`config.mk`:
```
export PLATFORM = asap7
export DESIGN_NAME = queue_nb
export DESIGN_NICKNAME = d
export VERILOG_FILES = /design/src/rtl/queue_ptr.sv /design/src/rtl/queue_nb.sv
export SDC_FILE = /design/constraint.sdc
export NUM_CORES = 1
export LEC_CHECK = 0
export BUFFER_PORTS_ARGS = -buffer_cell BUFx4_ASAP7_75t_R
export CORE_MARGIN = 0.75
export CORE_UTILIZATION = 60
export CORNER = BC
export DETAILED_ROUTE_END_ITERATION = 12
export PLACE_DENSITY_LB_ADDON = 0.25
export SLEW_MARGIN = 10
export SYNTH_ARGS = -nofsm -noshare
export SYNTH_HDL_FRONTEND = slang
export SYNTH_SLANG_ARGS = --single-unit
```
`constraint.sdc`:
```
# times in ps, capacitances in fF
create_clock -name CLK -period 230 [get_ports CLK]
set_input_delay 46 -clock CLK [delete_from_list [all_inputs] [get_ports CLK]]
set_output_delay 46 -clock CLK [all_outputs]
set_load 2 [all_outputs]
```
`src/rtl/queue_ptr.sv`:
```
// queue_ptr: AW-bit wrap-around up-counter used as a FIFO head or tail pointer.
module queue_ptr #(
  parameter int AW = 3
) (
  input  logic          CLK,
  input  logic          Clr,
  input  logic          E,
  output logic [AW-1:0] Q
);

  logic [AW-1:0] r_q;

  // Pointer register: synchronous clear, increment on enable, natural wrap at 2**AW.
  always_ff @(posedge CLK) begin
    if (Clr) begin
      r_q <= '0;
    end else if (E) begin
      r_q <= r_q + 1'b1;
    end
  end

  assign Q = r_q;

endmodule

```
`src/rtl/queue_nb.sv`:
```
// queue_nb: circular FIFO with registered dequeue data, occupancy count,
// registered FULL/EMPTY flags and one-cycle VALID/OVF/UNF pulses.
module queue_nb #(
  parameter int n  = 7,
  parameter int AW = 3
) (
  input  logic        CLK,
  input  logic        Clr,
  input  logic        PUSH,
  input  logic        POP,
  input  logic [n:0]  DIN,
  output logic [n:0]  DOUT,
  output logic        VALID,
  output logic        FULL,
  output logic        EMPTY,
  output logic [AW:0] CNT,
  output logic        OVF,
  output logic        UNF
);

  localparam int          DEPTH     = 1 << AW;
  localparam logic [AW:0] DEPTH_CNT = {1'b1, {AW{1'b0}}};

  logic [n:0]    r_mem [DEPTH];
  logic [AW:0]   r_cnt;
  logic          r_full;
  logic          r_empty;
  logic [n:0]    r_dout;
  logic          r_valid;
  logic          r_ovf;
  logic          r_unf;

  logic          w_push_ok;
  logic          w_pop_ok;
  logic [AW-1:0] w_head;
  logic [AW-1:0] w_tail;
  logic [AW:0]   w_cnt_nxt;

  // Acceptance from pre-edge state; a full queue still accepts a push when a pop frees a slot.
  always_comb begin
    w_push_ok = PUSH & (~r_full | POP);
    w_pop_ok  = POP & ~r_empty;
  end

  // Next occupancy: up on push-only, down on pop-only, else hold.
  always_comb begin
    w_cnt_nxt = r_cnt;
    if (w_push_ok && !w_pop_ok) begin
      w_cnt_nxt = r_cnt + 1'b1;
    end else if (w_pop_ok && !w_push_ok) begin
      w_cnt_nxt = r_cnt - 1'b1;
    end
  end

  queue_ptr #(.AW(AW)) u_head (
    .CLK (CLK),
    .Clr (Clr),
    .E   (w_pop_ok),
    .Q   (w_head)
  );

  queue_ptr #(.AW(AW)) u_tail (
    .CLK (CLK),
    .Clr (Clr),
    .E   (w_push_ok),
    .Q   (w_tail)
  );

  // Storage write; contents survive reset, but no write happens while Clr is high.
  always_ff @(posedge CLK) begin
    if (!Clr && w_push_ok) begin
      r_mem[w_tail] <= DIN;
    end
  end

  // Count, flags, dequeue data and status pulses.
  always_ff @(posedge CLK) begin
    if (Clr) begin
      r_cnt   <= '0;
      r_full  <= 1'b0;
      r_empty <= 1'b1;
      r_dout  <= '0;
      r_valid <= 1'b0;
      r_ovf   <= 1'b0;
      r_unf   <= 1'b0;
    end else begin
      r_cnt   <= w_cnt_nxt;
      r_full  <= (w_cnt_nxt == DEPTH_CNT);
      r_empty <= (w_cnt_nxt == '0);
      r_valid <= w_pop_ok;
      r_ovf   <= PUSH & r_full & ~POP;
      r_unf   <= POP & r_empty;
      if (w_pop_ok) begin
        r_dout <= r_mem[w_head];
      end
    end
  end

  assign DOUT  = r_dout;
  assign VALID = r_valid;
  assign FULL  = r_full;
  assign EMPTY = r_empty;
  assign CNT   = r_cnt;
  assign OVF   = r_ovf;
  assign UNF   = r_unf;

endmodule

```
==> results of run 1 <==
==> flip-flops by register name, summed over array words and instances, names as in the netlist <==
signal / cells
OVF: 1
EMPTY: 1
u_head.Q: 3
u_tail.Q: 3
DOUT: 8
VALID: 1
UNF: 1
CNT: 4
FULL: 1
r_mem: 64
==> placed cells by master, fill, tap and decap left out, types with 2 or more instances in the layout <==
master / count
NAND2x1: 104
DFFHQNx1: 86
OA21x2: 66
INVx1: 58
OA211x2: 32
BUFx4: 28
OR3x1: 21
BUFx3: 11
BUFx2: 10
AND2x2: 9
NOR2x1: 8
AO32x1: 8
AND3x1: 7
XNOR2x2: 7
OR4x1: 3
OR4x2: 3
AO21x1: 3
OR5x1: 2
OR2x2: 2
BUFx24: 2
INVx3: 2
==> worst reg2reg max path, stage by stage (launching register included) <==
cell	delay, ps
DFFHQNx1	49
OAI21x1	19
OR3x2	32
OR3x1	25
BUFx3	21
NAND2x1	19
OA21x2	17
==> logic make-up after synthesis <==
family                 Yosys count  synth area share (%)
AND/OR/NAND/NOR                163                  25.0
AO/OA/AOI/OAI                  112                  20.6
buffers and inverters           90                  9.24
flip-flops                      87                  43.3
XOR/XNOR                         7                  1.92
==> metrics by stage <==
stage	area, µm²	hold slack, ps	worst slack [ps]
6_report	63.6	14.0	32.2
5_1_grt	63.6	11.9	25.4
4_1_cts	63.6	13.6	32.3
3_5_place_dp	61.8	44.8	25.0
3_3_place_gp	61.8	44.9	25.8
2_1_floorplan	58.6	43.8	41.6
==> worst max path at each step <==
stage / start / end / cells past startpoint
after floorplan: POP / r_mem[7][5]$_DFFE_PP_ / 8
after global placement: POP / r_mem[2][7]$_DFFE_PP_ / 7
after detailed placement: POP / r_mem[6][5]$_DFFE_PP_ / 7
after CTS: CNT[0]$_SDFF_PP0_ / CNT[0] / 2
after global routing: CNT[0]$_SDFF_PP0_ / CNT[0] / 2
final: CNT[0]$_SDFF_PP0_ / CNT[0] / 2
==> routing by layer <==
metal	GRT usage, %	vias up	routed length [µm]
M1	-	1536	-
M2	23.2	2043	388
M3	21.4	192	504
M4	2.24	31	80
M5	2.98	0	20
M6	0	0	0
M7	0	-	0
==> power by group <==
part	internal [mW]	switching [mW]
Sequential	0.718	0.0764
Combinational	0.234	0.151
Clock	0.183	0.204
Total	1.14	0.432
==> final cells by class <==
| class | count | area, µm² | share of cell area, % |
|---|---|---|---|
| multi-input cells | 282 | 27.8 | 43.7 |
| clock inverters | 3 | 0.248 | 0.390 |
| flip-flops and latches | 87 | 25.4 | 39.9 |
| inverters | 58 | 2.54 | 3.99 |
| well taps | 72 | 2.10 | 3.30 |
| repair buffers | 40 | 3.97 | 6.23 |
| clock buffers | 12 | 1.60 | 2.52 |
==> flow_summary.yaml, run 1 <==
run:
  max_cap_violations: 0
routing:
  vias: 3802
  wl_per_cell_um: 1.80
  drtIter0Drc: 38
  dr.pass1.iters: 4
  drt_wl_total_um: 995
  viasPerCell: 6.86
  drcViolationCount: 0
  postRouteAntennaNets: 0
place:
  placedCellCount: 539
  io_buffers: 28
  gp_congestion: 0.532
  dp.final_hpwl_um: 638
yosys:
  netlist-cell-type-count: 27
  ys_async_sr_fraction_pct: 0
  synth-main-ff-cell: "DFFHQNx1"
  yosysTopAreaCell: "DFFHQNx1"
  synth_nets: 471
  netlist_area_um2: 58.6
  yosys.cell_count.top_type: "NAND2x1"
  syn_area_per_cell_um2: 0.128
  ys_top_cells_by_area: "DFFHQNx1 (43%), NAND2x1 (16%), OA21x2 (12%), OA211x2 (6.4%), INVx1 (4.3%)"
  yosysWarnings: 1
  synth_seq_cells: 87
  yosysTopAreaCellShare_pct: 43.3
  yosys-top-cells-count: "NAND2x1 (104), DFFHQNx1 (87), OA21x2 (66)"
  syn-instance-count: 459
  yosysSeqAreaShare_pct: 43.3
layout:
  stdcell_count: 554
  syn_to_final_growth_pct: 8.64
  nNetsFinal: 490
  final_util_pct: 66.6
  drive_gt1_share_pct: 37.3
  antenna_cells: 0
  num-fill-cells: 489
timing:
  rsz0062_at_grt: "false"
  hold_viol: 0
  fin_skew_ps: 4.77
  setup-violations-final: 0
  drv_slew: 0
  fmax_mhz: 5060
  period_share_pct: 86.0
  slew-limit-headroom_pct: 75.0
  min_period_ps: 198
  fin_tns_setup_ps: 0
  worst_pin_slew_ps: 80.1
run_status:
  outcome: "finished, final reports clean"
clock_tree:
  cts_tree: "built"
  cts-root-buf: "BUFx2"
  clk_pin_slew_ps: 33
  cts_setup_buffers: 0
  hold_buffers: 0
  cts_buffers: 9
  cts_max_level: 3
  clk_latency_ps: 49
  cts-resized-gates: 0
  clockBufferDepth: 2
  cts.sinks: 87
die:
  dieHeight_um: 11.4
  die_x_um: 11.4
  ios: 29
  die-area_um2: 129
  coreArea_um2: 95.5
  row_count: 36
  start_util_pct: 61.3
setup_path:
  slowest_stage: "DFFHQNx1"
  cp_num_buf_inv: 2
  worst_path_dominant_cell_family: "flip-flops"
  timing.rr.end: "r_mem[2][5]$_DFFE_PP_"
  cp_cell_sequence: "INVx1, BUFx4"
  reg2reg_from: "FULL$_SDFF_PP0_"
  critPathRequiredTime_ps: 184
  r2r_slack_ps: 41
  endpoint_kind: "output port"
  crit_arrival_ps: 152
  slowest_delay_ps: 58
  start_kind: "register"
  path_max_fanout: 7
  critPathKind: "register to output port"
  rr_worst_depth: 6
grt:
  grt_max_degree: 46
  gr-usage-all-layers_pct: 10.3
  grt_overflow: 0
  grt_pass1_wl_mm: 1.65
  grt_pass1_vias: 3497
power_and_ir_drop:
  p_leak_nw: 42.7
  p_per_area_mw_per_mm2: 24600
  peakVddDrop_v: 0.00825
  finalPower_mw: 1.57
hold_path:
  min_to: "UNF$_SDFF_PP0_"
  hold_depth: 2
  holdCritStartpoint: "POP"
  worst_hold_path_type: "primary input to register"
Power figures use the tool's default switching activity.
==> run 2: changes to the inputs <==
--- a/config.mk
+++ b/config.mk
@@ -7,7 +7,7 @@
 export LEC_CHECK = 0
 export BUFFER_PORTS_ARGS = -buffer_cell BUFx4_ASAP7_75t_R
 export CORE_MARGIN = 0.75
-export CORE_UTILIZATION = 60
+export CORE_UTILIZATION = 55
 export CORNER = BC
 export DETAILED_ROUTE_END_ITERATION = 12
 export PLACE_DENSITY_LB_ADDON = 0.25
==> constraint.sdc (replaced) <==
# times in ps, capacitances in fF
create_clock -name CLK -period 180 [get_ports CLK]
set_input_delay 36 -clock CLK [delete_from_list [all_inputs] [get_ports CLK]]
set_output_delay 36 -clock CLK [all_outputs]
set_load 2 [all_outputs]
==> run 2 against run 1 <==
Net effect: worst setup slack got worse by 28 ps; combinational power is 35% higher; final area increased by 3.5%; sequential share of layout area down 1.3 points; register-to-register slack worse by 36 ps; critical path depth is 4 higher; highest routed layer unchanged; first-iteration DRC count grew 55%; power grew 31%; clock power increased by 36%; sequential cell count stayed put.
==> flow_summary.yaml, run 2 (synthesized netlist as in run 1, its figures left out) <==
grt:
  grt_overflow: 0
  grt_max_degree: 25
  grt_pass1_vias: 3597
  grt_pass1_wl_mm: 1.69
  gr-usage-all-layers_pct: 9.62
setup_path:
  slowest_stage: "DFFHQNx1"
  critPathRequiredTime_ps: 221
  cp_cell_sequence: "OAI21x1, BUFx3, OR5x1, BUFx6f, NAND2x1, OA21x2"
  timing.rr.end: "r_mem[5][5]$_DFFE_PP_"
  slowest_delay_ps: 45
  path_max_fanout: 16
  reg2reg_from: "FULL$_SDFF_PP0_"
  rr_worst_depth: 6
  cp_num_buf_inv: 2
  start_kind: "register"
  r2r_slack_ps: 5
  endpoint_kind: "register"
  crit_arrival_ps: 217
  critPathKind: "register to register"
  worst_path_dominant_cell_family: "simple AND/OR/NAND/NOR gates"
routing:
  drtIter0Drc: 59
  dr.pass1.iters: 4
  drt_wl_total_mm: 1.03
  wl_m3_um: 497
  wl_m2_um: 432
  wl_per_cell_um: 1.80
  viasPerCell: 6.80
  wl_m4_um: 78
  maxUsedRoutingLayer: "M5"
  postRouteAntennaNets: 0
  vias: 3899
  drcViolationCount: 0
timing:
  setup-violations-final: 0
  period_share_pct: 97.4
  rsz0062_at_grt: "true"
  hold_viol: 0
  worst_pin_slew_ps: 77.6
  drv_slew: 0
  fmax_mhz: 5700
  slew-limit-headroom_pct: 75.8
  fin_skew_ps: 3.98
  min_period_ps: 175
  worst_slack_ps: 4.62
layout:
  largest_reg_flops: 64
  nNetsFinal: 506
  drive_gt1_share_pct: 40.1
  final_common_cell: "NAND2x1"
  final_util_pct: 64.2
  syn_to_final_growth_pct: 12.4
  num-fill-cells: 558
  top_register: "r_mem"
  final_cell_mix: "NAND2x1 (104), DFFHQNx1 (83), OA21x2 (66)"
  antenna_cells: 0
power_and_ir_drop:
  pwr-share-clk_pct: 25.5
  power_switching_mw: 0.553
  p_leak_nw: 46.0
  netSwitchingFraction_pct: 26.9
  p_per_area_mw_per_mm2: 31200
  peakVddDrop_v: 0.0107
  p_comb_share_pct: 25.3
  p_int_mw: 1.50
  seqPwrFrac_pct: 49.2
run_status:
  outcome: "finished, final reports clean"
clock_tree:
  cts.sinks: 87
  cts_buffers: 9
  clk_latency_ps: 49
  cts-root-buf: "BUFx2"
  cts_tree: "built"
  hold_buffers: 0
  clockBufferDepth: 2
  cts_max_level: 3
  clk_pin_slew_ps: 30
die:
  dieHeight_um: 11.8
  die_x_um: 11.8
  start_util_pct: 57.1
  die-area_um2: 140
  ios: 29
  row_count: 37
  coreArea_um2: 102
place:
  dp.final_hpwl_um: 697
  pre_cts_ws_ps: -6.86
  io_buffers: 28
  gp_congestion: 0.567
hold_path:
  holdCritStartpoint: "DIN[4]"
  worst_hold_path_type: "primary input to register"
  min_to: "r_mem[6][4]$_DFFE_PP_"
  hold_depth: 2
run:
  max_cap_violations: 0
## run 2: changes by cell type in the layout (fill, tap and decap cells not counted), sizes merged
cell and delta:
INV -1, BUF +18
## run 2: layer usage
metal | track usage (%) | vias up
M7 | 0 | -
M6 | 0 | 0
M5 | 3.02 | 0
M4 | 2.36 | 30
M3 | 18.9 | 164
M2 | 22.9 | 2136
M1 | - | 1569
## run 2: power groups by stage
stage,registers (mW),logic [mW],clock network (mW)
6_report,1.01,0.521,0.525
5_1_grt,1.02,0.546,0.553
4_1_cts,1.01,0.522,0.529
3_5_place_dp,1.04,0.508,0
3_3_place_gp,1.04,0.502,0
2_1_floorplan,1.03,0.429,0
## run 2: how the worst max path moves through the flow
stage,from,endpoint,slack [ps],cells past startpoint
after floorplan,FULL$_SDFF_PP0_,r_mem[7][5]$_DFFE_PP_,-5,8
after global placement,PUSH,r_mem[3][6]$_DFFE_PP_,-6,7
after detailed placement,PUSH,r_mem[5][5]$_DFFE_PP_,-7,7
after CTS,FULL$_SDFF_PP0_,r_mem[5][5]$_DFFE_PP_,7,6
after global routing,FULL$_SDFF_PP0_,r_mem[5][6]$_DFFE_PP_,-0.4,6
final,FULL$_SDFF_PP0_,r_mem[5][5]$_DFFE_PP_,5,6
## run 2: what timing repair did
item,in CTS,in global routing
setup buffers,2,1
setup endpoints to repair,2,1
resized for setup,2,0
## run 2: layout make-up
cell class                 instances  area, µm²  share of cell area, %
inverter                          58       2.54                   3.85
timing repair buffer              56       5.89                   8.95
tap                               74       2.16                   3.28
clock inverter                     2      0.175                  0.266
sequential                        87       25.4                   38.6
clock buffer                      14       1.87                   2.83
multi-input combinational        282       27.8                   42.2
## run 2: through the flow
step / power, mW / hold slack, ps / std cells / area [µm²] / TNS (ps)
floorplan: 1.46 / 36.0 / 459 / 58.7 / -10.8
global placement: 1.55 / 44.9 / 554 / 63.5 / -156
detailed placement: 1.55 / 44.8 / 554 / 63.5 / -223
CTS: 2.06 / 8.18 / 572 / 65.8 / 0
global route: 2.12 / 5.55 / 573 / 65.8 / -0.352
finish: 2.06 / 9.11 / 573 / 65.8 / 0
==> run 3: changes to the inputs <==
--- a/config.mk
+++ b/config.mk
@@ -7,7 +7,7 @@
 export LEC_CHECK = 0
 export BUFFER_PORTS_ARGS = -buffer_cell BUFx4_ASAP7_75t_R
 export CORE_MARGIN = 0.75
-export CORE_UTILIZATION = 55
+export CORE_UTILIZATION = 50
 export CORNER = BC
 export DETAILED_ROUTE_END_ITERATION = 12
 export PLACE_DENSITY_LB_ADDON = 0.25
==> run 3 against run 2 <==
Net effect: die area rose by 8.7%; largest power group unchanged; via count fell by 1.4%; wire length rose by 1.3%; cell count rose by 0.87%.
==> flow_summary.yaml, run 3 (synthesized netlist as in run 1, its figures left out) <==
place:
  dp.final_hpwl_um: 693
  post_dp_cell_area_um2: 64.0
  io_buffers: 28
  placedCellCount: 560
  gp_congestion: 0.523
layout:
  top_register: "r_mem"
  syn_to_final_growth_pct: 13.3
  drive_gt1_share_pct: 40.2
  stdcell_count: 578
  antenna_cells: 0
  nNetsFinal: 508
  largest_reg_flops: 64
  stdcell_area_um2: 66.4
  final_cell_mix: "NAND2x1 (104), DFFHQNx1 (83), OA21x2 (66)"
  final_common_cell: "NAND2x1"
setup_path:
  slowest_delay_ps: 42
  cp_num_buf_inv: 1
  critPathRequiredTime_ps: 220
  worst_path_dominant_cell_family: "simple AND/OR/NAND/NOR gates"
  start_kind: "register"
  critPathKind: "register to register"
  crit_arrival_ps: 213
  slowest_stage: "DFFHQNx1"
  cp_cell_sequence: "OAI21x1, OR3x2, OR3x1, BUFx6f, NAND2x1, OA21x2"
  path_max_fanout: 13
  endpoint_kind: "register"
timing:
  worst_pin_slew_ps: 76.1
  fin_skew_ps: 3.68
  period_share_pct: 96.0
  rsz0062_at_grt: "false"
  slew-limit-headroom_pct: 76.2
  drv_slew: 0
  min_period_ps: 173
  hold_viol: 0
  setup-violations-final: 0
  fmax_mhz: 5790
grt:
  grt_pass1_vias: 3622
  grt_pass1_wl_mm: 1.71
  grt_max_degree: 26
  grt_overflow: 0
  gr-usage-all-layers_pct: 9.03
clock_tree:
  clockBufferDepth: 2
  cts.sinks: 87
  cts_max_level: 3
  clk_latency_ps: 49
  cts-root-buf: "BUFx4"
  hold_buffers: 0
  cts_tree: "built"
  clk_pin_slew_ps: 21
  cts_buffers: 9
die:
  dieHeight_um: 12.3
  ios: 29
  die_x_um: 12.3
  row_count: 39
  coreArea_um2: 114
  start_util_pct: 51.5
  die-area_um2: 152
routing:
  postRouteAntennaNets: 0
  drtIter0Drc: 68
  vias: 3843
  dr.pass1.iters: 2
  drcViolationCount: 0
  drt_wl_total_mm: 1.05
  wl_per_cell_um: 1.81
  viasPerCell: 6.65
hold_path:
  worst_hold_path_type: "primary input to register"
power_and_ir_drop:
  peakVddDrop_v: 0.0127
  finalPower_mw: 2.07
  p_leak_nw: 46.7
  p_per_area_mw_per_mm2: 31200
run:
  max_cap_violations: 0
run_status:
  outcome: "finished, final reports clean"
## run 3: cell types whose count changed in the layout (fill, tap and decap cells not counted), sizes merged
cell | previous run | this run
BUF | 70 | 72
INV | 60 | 59
## run 3: layer usage
| layer | part of all wire (%) | track usage, % | routed length (µm) | vias up |
|---|---|---|---|---|
| M7 | 0 | 0 | 0 | - |
| M6 | 0 | 0 | 0 | 0 |
| M5 | 2.9 | 3.40 | 30 | 0 |
| M4 | 7.7 | 1.96 | 80 | 25 |
| M3 | 48 | 17.7 | 502 | 152 |
| M2 | 41 | 21.2 | 431 | 2094 |
| M1 | - | - | - | 1572 |
## run 3: final timing paths
kind | from | end | slack, ps | cells past startpoint
setup / recovery | FULL$_SDFF_PP0_ | r_mem[6][6]$_DFFE_PP_ | 7 | 6
hold / removal | DIN[3] | r_mem[7][3]$_DFFE_PP_ | 11 | 2
setup reg to reg | FULL$_SDFF_PP0_ | r_mem[6][6]$_DFFE_PP_ | 7 | 6
hold reg to reg | r_mem[5][7]$_DFFE_PP_ | r_mem[5][7]$_DFFE_PP_ | 45 | 2
## run 3: layout make-up
class                   count  area, µm²
fillers                   628       47.4
multi-input cells         282       27.8
flip-flops and latches     87       25.4
repair buffers             58       6.24
inverters                  58       2.54
well taps                  78       2.27
clock buffers              14       2.01
clock inverters             1     0.0729
## run 3: power breakdown
group	internal, mW	switching (mW)	leakage (nW)	total (mW)
clock network	0.291	0.248	1.78	0.539
registers	0.920	0.0910	12.5	1.01
logic	0.318	0.204	32.4	0.522
## run 3: repair_timing
| action | CTS | global route |
|---|---|---|
| endpoints found under the setup margin | 2 | 6 |
| hold endpoints to repair | 0 | 0 |
| setup buffers | 2 | 1 |
| resized for setup | 2 | 0 |
## run 3: through the flow
stage	setup slack, ps	utilization, %	hold slack [ps]	TNS (ps)
4_1_cts	6.13	58.3	9.74	0
3_5_place_dp	-8.55	56.3	44.8	-228
3_3_place_gp	-8.13	56.3	44.8	-175
2_1_floorplan	-5.42	-	36.0	-10.8
5_1_grt	2.13	58.3	8.02	0
6_report	7.24	58.3	10.6	0
